==> src/rtl/alu_mul_sequencer.sv <==
// -----------------------------------------------------------------------------
// alu_mul_sequencer
//
// Unsigned 16x16 shift-and-add multiplier that borrows the shared 16-bit
// LEGv8 ALU rather than instantiating its own multiplier.
//
// Each iteration takes three cycles:
//   ADD : acc + mcand. The sum is kept only when mplier[0] is set.
//   SHL : mcand << 1.
//   SHR : mplier >> 1.
// The ALU result is captured at the end of the same cycle that drives it.
//
// The block returns the low 16 bits of the product. It also returns a sticky
// overflow flag, which is set when the full product does not fit in 16 bits.
//
// Optional feature (macro MUL_EARLY_TERM_EN):
//   The block stops as soon as the shifted multiplier becomes zero. A zero
//   multiplier goes straight to DONE. Without the macro, every operation runs
//   all 16 iterations.
//
// Ports:
//   clock, reset          rising-edge clock, synchronous active-high reset
//   in_valid/in_ready     operand handshake (in_ready high only in IDLE)
//   in_a, in_b            multiplicand, multiplier
//   out_valid/out_ready   result handshake (result held until accepted)
//   product, ovf          low 16 bits of a*b, sticky overflow
//   alu_a, alu_b, alu_fs, alu_c0   ALU drive (idle = zero function)
//   alu_f, alu_status     ALU result and {V,C,N,Z}; only C is used
// -----------------------------------------------------------------------------
module alu_mul_sequencer (
   input  logic        clock,
   input  logic        reset,
   input  logic        in_valid,
   output logic        in_ready,
   input  logic [15:0] in_a,
   input  logic [15:0] in_b,
   output logic        out_valid,
   input  logic        out_ready,
   output logic [15:0] product,
   output logic        ovf,
   output logic [15:0] alu_a,
   output logic [15:0] alu_b,
   output logic [4:0]  alu_fs,
   output logic        alu_c0,
   input  logic [15:0] alu_f,
   input  logic [3:0]  alu_status
);

   localparam logic [4:0] FS_ADD  = 5'b01000;
   localparam logic [4:0] FS_SHL  = 5'b10000;
   localparam logic [4:0] FS_SHR  = 5'b10100;
   localparam logic [4:0] FS_ZERO = 5'b11000;

   typedef enum logic [2:0] {
      S_IDLE,
      S_ADD,
      S_SHL,
      S_SHR,
      S_DONE
   } state_t;

   state_t      state_reg;
   logic [15:0] acc_reg;
   logic [15:0] mcand_reg;
   logic [15:0] mplier_reg;
   logic [3:0]  iter_reg;
   logic        ovf_reg;
   logic        in_ready_reg;
   logic        out_valid_reg;
   logic [15:0] product_reg;
   logic [15:0] alu_a_reg;
   logic [15:0] alu_b_reg;
   logic [4:0]  alu_fs_reg;

   // skip_all: the operation can finish without any iterations.
   // stop_early: the multiplier shifted out this cycle leaves nothing to add.
   logic skip_all;
   logic stop_early;
   logic last_iter;

`ifdef MUL_EARLY_TERM_EN
   assign skip_all   = (in_b == 16'd0);
   assign stop_early = (alu_f == 16'd0);
`else
   assign skip_all   = 1'b0;
   assign stop_early = 1'b0;
`endif

   assign last_iter = (iter_reg == 4'd15) || stop_early;

   // Every ALU drive register is loaded on the edge that enters the state
   // using it. That way, the ALU sees the correct operands during the whole
   // state. Where a register changes on that same edge, the new value is
   // forwarded: for example, the first ADD takes its multiplicand from in_a.
   always_ff @(posedge clock) begin
      if (reset) begin
         state_reg     <= S_IDLE;
         acc_reg       <= 16'd0;
         mcand_reg     <= 16'd0;
         mplier_reg    <= 16'd0;
         iter_reg      <= 4'd0;
         ovf_reg       <= 1'b0;
         in_ready_reg  <= 1'b1;
         out_valid_reg <= 1'b0;
         product_reg   <= 16'd0;
         alu_a_reg     <= 16'd0;
         alu_b_reg     <= 16'd0;
         alu_fs_reg    <= FS_ZERO;
      end else begin
         case (state_reg)
            S_IDLE: begin
               if (in_valid) begin
                  acc_reg      <= 16'd0;
                  mcand_reg    <= in_a;
                  mplier_reg   <= in_b;
                  ovf_reg      <= 1'b0;
                  iter_reg     <= 4'd0;
                  in_ready_reg <= 1'b0;
                  if (skip_all) begin
                     state_reg     <= S_DONE;
                     out_valid_reg <= 1'b1;
                     product_reg   <= 16'd0;
                  end else begin
                     state_reg  <= S_ADD;
                     alu_a_reg  <= 16'd0;
                     alu_b_reg  <= in_a;
                     alu_fs_reg <= FS_ADD;
                  end
               end
            end

            S_ADD: begin
               if (mplier_reg[0]) begin
                  acc_reg <= alu_f;
                  ovf_reg <= ovf_reg | alu_status[2];
               end
               state_reg  <= S_SHL;
               alu_a_reg  <= mcand_reg;
               alu_b_reg  <= 16'd1;
               alu_fs_reg <= FS_SHL;
            end

            S_SHL: begin
               mcand_reg <= alu_f;
               // Bit 15 of mcand is about to be shifted out. If any higher
               // multiplier bit is still pending, a later partial product
               // would need that lost bit, so the result cannot fit.
               if (mcand_reg[15] && (mplier_reg[15:1] != 15'd0)) begin
                  ovf_reg <= 1'b1;
               end
               state_reg  <= S_SHR;
               alu_a_reg  <= mplier_reg;
               alu_b_reg  <= 16'd1;
               alu_fs_reg <= FS_SHR;
            end

            S_SHR: begin
               mplier_reg <= alu_f;
               iter_reg   <= iter_reg + 4'd1;
               if (last_iter) begin
                  state_reg     <= S_DONE;
                  out_valid_reg <= 1'b1;
                  product_reg   <= acc_reg;
                  alu_a_reg     <= 16'd0;
                  alu_b_reg     <= 16'd0;
                  alu_fs_reg    <= FS_ZERO;
               end else begin
                  state_reg  <= S_ADD;
                  alu_a_reg  <= acc_reg;
                  alu_b_reg  <= mcand_reg;
                  alu_fs_reg <= FS_ADD;
               end
            end

            S_DONE: begin
               if (out_ready) begin
                  state_reg     <= S_IDLE;
                  out_valid_reg <= 1'b0;
                  in_ready_reg  <= 1'b1;
               end
            end

            default: begin
               state_reg     <= S_IDLE;
               in_ready_reg  <= 1'b1;
               out_valid_reg <= 1'b0;
               alu_a_reg     <= 16'd0;
               alu_b_reg     <= 16'd0;
               alu_fs_reg    <= FS_ZERO;
            end
         endcase
      end
   end

   assign in_ready  = in_ready_reg;
   assign out_valid = out_valid_reg;
   assign product   = product_reg;
   assign ovf       = ovf_reg;
   assign alu_a     = alu_a_reg;
   assign alu_b     = alu_b_reg;
   assign alu_fs    = alu_fs_reg;
   assign alu_c0    = 1'b0;

endmodule

==> config.mk <==
export PLATFORM = ihp-sg13g2
export DESIGN_NAME = alu_mul_sequencer
export DESIGN_NICKNAME = d
export VERILOG_FILES = /design/src/rtl/alu_mul_sequencer.sv
export SDC_FILE = /design/constraint.sdc
export NUM_CORES = 1
export LEC_CHECK = 0
export ABC_AREA = 1
export BUFFER_PORTS_ARGS = -buffer_cell sg13g2_buf_4
export CORE_MARGIN = 20
export CORE_UTILIZATION = 53
export DETAILED_ROUTE_END_ITERATION = 16
export PLACE_DENSITY = 0.78
export SLEW_MARGIN = 30
export SYNTH_ARGS = -nofsm -noshare
export SYNTH_HDL_FRONTEND = slang
export SYNTH_SLANG_ARGS = --single-unit
==> constraint.sdc <==
create_clock -name clock -period 2.7 [get_ports clock]
set_input_delay 0 -clock clock [delete_from_list [all_inputs] [get_ports clock]]
set_output_delay 0 -clock clock [all_outputs]
set_load 0.005 [all_outputs]
==> results of run 1 <==
[report_power, final]
| group | internal, µW | switching, µW |
|---|---|---|
| registers | 2350 | 66.5 |
| clock network | 450 | 377 |
| logic | 244 | 290 |
| total | 3040 | 733 |
[area by class of cell]
type | instances | share of cell area
clock buffers | 17 | 0.0291
tie cells | 112 | 0.0603
clock inverters | 3 | 0.00121
flip-flops and latches | 109 | 0.396
inverters | 74 | 0.0305
multi-input cells | 411 | 0.271
repair buffers | 222 | 0.212
[path summary, 6_finish.rpt]
path | startpoint | slack (ns) | endpoint
hold / removal | alu_status[2] | 0.05 | ovf
hold reg to reg | product[12] | 0.29 | product[12]
setup / recovery | state_reg[1] | 1.0 | mcand_reg[11]
setup reg to reg | state_reg[1] | 1.0 | mcand_reg[11]
[cell usage after synthesis]
master | n | area share
nand2_2 | 3 | 0.0033
nor2_2 | 1 | 0.0011
o21ai_1 | 99 | 0.090
a22oi_1 | 3 | 0.0033
nor3_2 | 1 | 0.0016
a21o_1 | 15 | 0.019
inv_4 | 1 | 0.0011
nand2b_1 | 3 | 0.0027
buf_8 | 5 | 0.012
tielo | 1 | 0.00073
nand3_1 | 3 | 0.0027
tiehi | 1 | 0.00073
buf_4 | 5 | 0.0073
nor3_1 | 3 | 0.0027
a221oi_1 | 16 | 0.023
inv_1 | 71 | 0.039
and2_1 | 1 | 0.00091
inv_2 | 2 | 0.0015
nand3b_1 | 2 | 0.0026
nand2_1 | 94 | 0.069
a21oi_1 | 126 | 0.11
buf_2 | 16 | 0.015
nor2_1 | 37 | 0.027
nor2b_1 | 4 | 0.0036
dfrbpq_1 | 109 | 0.54
buf_1 | 27 | 0.020
[cells by family (layout without fill, tap and decap cells)]
kind of cell           count (synthesis)  in the layout  synth area share
and+or+nand+nor                      152            152             0.117
other                                  2            112           0.00146
DFF                                  109            109             0.536
AOI/OAI and AO/OA                    259            259             0.251
buffers and inverters                127            316            0.0948
[repair_timing]
action                    CTS  global route
hold endpoints to repair   70             0
setup buffers               0             0
hold buffers               52             0
[worst max-delay path, delay by kind of cell (launching register included)]
family	cells	cell delay (ns)
buf+inv	6	0.83
flops	1	0.23
compound gates	3	0.31
simple gates	1	0.22
[metal layers]
| layer | vias to the layer above | global-route usage | wire length (µm) |
|---|---|---|---|
| Metal4 | 3 | 0.000729 | 877 |
| Metal2 | 2441 | 0.280 | 13000 |
| Metal3 | 154 | 0.133 | 8870 |
| Metal5 | - | 0 | 50 |
| Metal1 | 2734 | - | - |
[stage by stage]
stage | power (µW) | area, µm² | instances | setup slack, ns | util
floorplan | 2710 | 10800 | 759 | 1.68 | -
global placement | 2890 | 12200 | 876 | 1.09 | 0.676
detailed placement | 2910 | 12200 | 876 | 1.03 | 0.676
CTS | 3790 | 13500 | 948 | 1.02 | 0.745
global route | 3910 | 13500 | 948 | 0.859 | 0.745
finish | 3780 | 13500 | 948 | 0.997 | 0.745
==> flow_summary.json, run 1 <==
{
  "ant_nets": 0,
  "layout_commonest_cell": "a21oi_1",
  "grt_max_degree": 17,
  "critical_path.max_stage_delay_ns": 0.23,
  "fin_skew_ns": 0.00497,
  "synth_seq_cells": 109,
  "ir_worst_vdd_mv": 4.09,
  "diodes": 0,
  "cts_resized": 0,
  "core_area_mm2": 0.0181,
  "portBuffers": 106,
  "start_util": 0.550,
  "cts_buffers": 17,
  "outcome": "complete, but fails checks",
  "die_h_um": 177,
  "post_drt_wl_per_cell_um": 24.1,
  "clk_latency_ns": 0.33,
  "drtPass1Iterations": 4,
  "syn_area_mm2": 0.00996,
  "worstHoldPathType": "input pin to register",
  "syn_inst": 649,
  "viasPerCell": 5.62,
  "p_leak_uw": 0.381,
  "cts.sinks": 109,
  "yosys_warnings": 1,
  "failed_checks": "max-fanout violations",
  "drc": 0,
  "die_area_mm2": 0.0314,
  "worstHoldPathCells": 6,
  "gp_congestion": 0.514,
  "timing.final.crit_share": 0.631,
  "end_kind": "register",
  "htree_levels": 4,
  "finalNetCount": 1003,
  "powerDensity_mw_per_mm2": 280,
  "fin_setup_tns_ns": 0,
  "hpwlAfterDp_um": 17900,
  "worstPathRequired_ns": 2.91,
  "r2r_cells": 10,
  "routed_wl_um": 22800,
  "arrival_ns": 1.91,
  "finalCriticalPeriod_ns": 1.70,
  "ys_types": 26,
  "clkTransAtPathRegs_ns": 0.04,
  "via_count": 5332,
  "hold_viol_final": 0,
  "worst_pin_slew_ns": 0.464,
  "start_kind": "register",
  "slowest_stage": "dfrbpq_1",
  "io_pins": 113,
  "grt_pass1_wl_um": 35600,
  "rsz0062_at_grt": "no",
  "slew_violations": 0,
  "n_tap_cell": 0,
  "die_w_um": 177,
  "syn_to_final_growth_pct": 35.4,
  "avgSynthCellArea_um2": 15.3,
  "maxCapViolCount": 0,
  "fillers": 821,
  "seq_area_mm2": 0.00534,
  "antenna_found_initial": 0,
  "timing.hold.ws_ns": 0.0482,
  "setup-violations-final": 0,
  "drive_gt1_frac": 0.139,
  "grt_pass1_vias": 5350,
  "tritoncts": "built",
  "multiInputGateArea_mm2": 0.00366,
  "grt_use_total": 0.0990,
  "max-slew-margin-rel": 0.815,
  "rows": 35,
  "path_cells": "inv_1 > nor3_2 > inv_2 > buf_1 > buf_1 > buf_1 > buf_1 > o21ai_1 > o21ai_1 > a21oi_1",
  "crit_fanout": 8,
  "overflow": 0,
  "critPathMostFrequentCell": "buf_1",
  "cts_buffer_depth": 2,
  "crit_type": "register to register",
  "timing.fmax_mhz": 587,
  "drt_iter0_markers": 317,
  "yosysSeqAreaShare": 0.536,
  "root_buffer": "buf_4",
  "drv_fanout": 1,
  "final_cell_mix": "a21oi_1, dfrbpq_1, tiehi, buf_4, o21ai_1"
}
Note: power is estimated with default switching activity, not from simulation.
==> run 2, diff against run 1 <==
==> constraint.sdc (replaced) <==
create_clock -name clock -period 1.6 [get_ports clock]
set_input_delay 0 -clock clock [delete_from_list [all_inputs] [get_ports clock]]
set_output_delay 0 -clock clock [all_outputs]
set_load 0.005 [all_outputs]
==> run 2 against run 1 <==
Net effect: the flow still finishes with violations (max-fanout violations); sequential share of layout area decreased by 0.34 points; sequential power increased by 68%; via count decreased by 0.60%; non-clock buffer count increased by 11; critical path depth decreased by 3; largest cell class unchanged; largest power group unchanged.
==> flow_summary.json, run 2 (synthesized netlist as in run 1, its figures left out) <==
{
  "outcome": "complete, but fails checks",
  "failed_checks": "max-fanout violations",
  "core_area_mm2": 0.0181,
  "drtPass1Iterations": 4,
  "drv_fanout": 1,
  "end_kind": "register",
  "grt_max_degree": 17,
  "finalCriticalPeriod_ns": 1.48,
  "ant_nets": 0,
  "rrSetupSlack_ns": 0.12,
  "placed_cell_area_mm2": 0.0123,
  "setup-violations-final": 0,
  "start_util": 0.550,
  "worstPathRequired_ns": 1.82,
  "rsz0062_at_grt": "no",
  "n_tap_cell": 0,
  "htree_levels": 4,
  "cts.sinks": 109,
  "clkTransAtPathRegs_ns": 0.04,
  "final_cell_mix": "a21oi_1, dfrbpq_1, tiehi, buf_4, o21ai_1",
  "ir_worst_vdd_mv": 6.85,
  "antenna_found_initial": 0,
  "fin_setup_tns_ns": 0,
  "clk_latency_ns": 0.34,
  "route.metal3.wl_um": 8660,
  "cts_buffers": 17,
  "die_w_um": 177,
  "cts_setup_buffers": 0,
  "finish.instance_area_mm2": 0.0136,
  "slew_violations": 0,
  "rows": 35,
  "gp_congestion": 0.513,
  "grt_use_total": 0.0990,
  "root_buffer": "buf_4",
  "fin_skew_ns": 0.00427,
  "via_count": 5300,
  "worstHoldPathType": "input pin to register",
  "tritoncts": "built",
  "drive_gt1_frac": 0.146,
  "timing.final.crit_share": 0.923,
  "die_h_um": 177,
  "arrival_ns": 1.70,
  "drt_iter0_markers": 350,
  "hold_viol_final": 0,
  "maxCapViolCount": 0,
  "cts_buffer_depth": 2,
  "die_area_mm2": 0.0314,
  "crit_type": "register to register",
  "worst_pin_slew_ns": 0.225,
  "overflow": 0,
  "crit_fanout": 7,
  "routed_wl_um": 22800,
  "dr_wl_metal4_um": 878,
  "io_pins": 113,
  "post_drt_wl_per_cell_um": 23.8,
  "finalNetCount": 1014,
  "grt_pass1_vias": 5306,
  "hpwlAfterDp_um": 17800,
  "p_leak_uw": 0.372,
  "grt_pass1_wl_um": 35500,
  "diodes": 0,
  "timing.fmax_mhz": 677,
  "layout_commonest_cell": "a21oi_1",
  "start_kind": "register",
  "max-slew-margin-rel": 0.910,
  "powerDensity_mw_per_mm2": 469,
  "syn_to_final_growth_pct": 36.6,
  "viasPerCell": 5.53,
  "metal2Wirelength_um": 13200,
  "drc": 0,
  "portBuffers": 106
}
-- run 2: cell count changes in the layout (fill, tap and decap cells not counted), sizes merged --
cell	before	now
dlygate4sd3	52	54
buf	187	196
-- run 2: what timing repair did --
action / CTS / global route
hold buffers: 54 / 0
endpoints found under the setup margin: 0 / 2
hold endpoints to repair: 73 / 0
resized for setup: 0 / 1
-- run 2: where the power goes --
group | total (µW) | switching (µW) | internal [µW]
clock | 1400 | 637 | 761
combinational | 912 | 491 | 421
sequential | 4070 | 110 | 3960
-- run 2: worst paths after layout --
| check | from | to | cells after the start |
|---|---|---|---|
| setup / recovery | state_reg[2] | mcand_reg[15] | 7 |
| hold / removal | alu_status[2] | ovf | 6 |
| setup reg to reg | state_reg[2] | mcand_reg[15] | 7 |
| hold reg to reg | product[12] | product[12] | 2 |
-- run 2: per-layer routing --
layer	part of all wire	global-route usage
Metal2	0.58	0.283
Metal3	0.38	0.130
Metal4	0.039	0.00189
Metal5	0.00061	0
-- run 2: cell type report --
type	instances	area, µm²
inverters	74	412
repair buffers	233	2960
flip-flops and latches	109	5340
clock inverters	3	16.3
clock buffers	17	392
tie cells	112	813
fillers	818	4490
multi-input cells	411	3670
-- run 2: per-stage QoR --
step	worst slack, ns	utilization	total power, µW	instances	hold WS, ns
6_report	0.123	0.752	6380	959	0.0339
3_3_place_gp	0.295	0.680	4890	885	0.192
5_1_grt	0.00557	0.752	6610	959	0.0317
3_5_place_dp	0.221	0.680	4920	885	0.188
2_1_floorplan	0.578	-	4570	759	0.114
4_1_cts	0.0486	0.751	6400	959	0.0243
-- run 2: worst max-delay path: stages, from the launching register on --
cell,delay (ns)
dfrbpq_1,0.22
buf_1,0.14
nor3_2,0.21
buf_1,0.20
nor2_1,0.06
a21oi_1,0.07
a21oi_1,0.07
dlygate4sd3_1,0.39
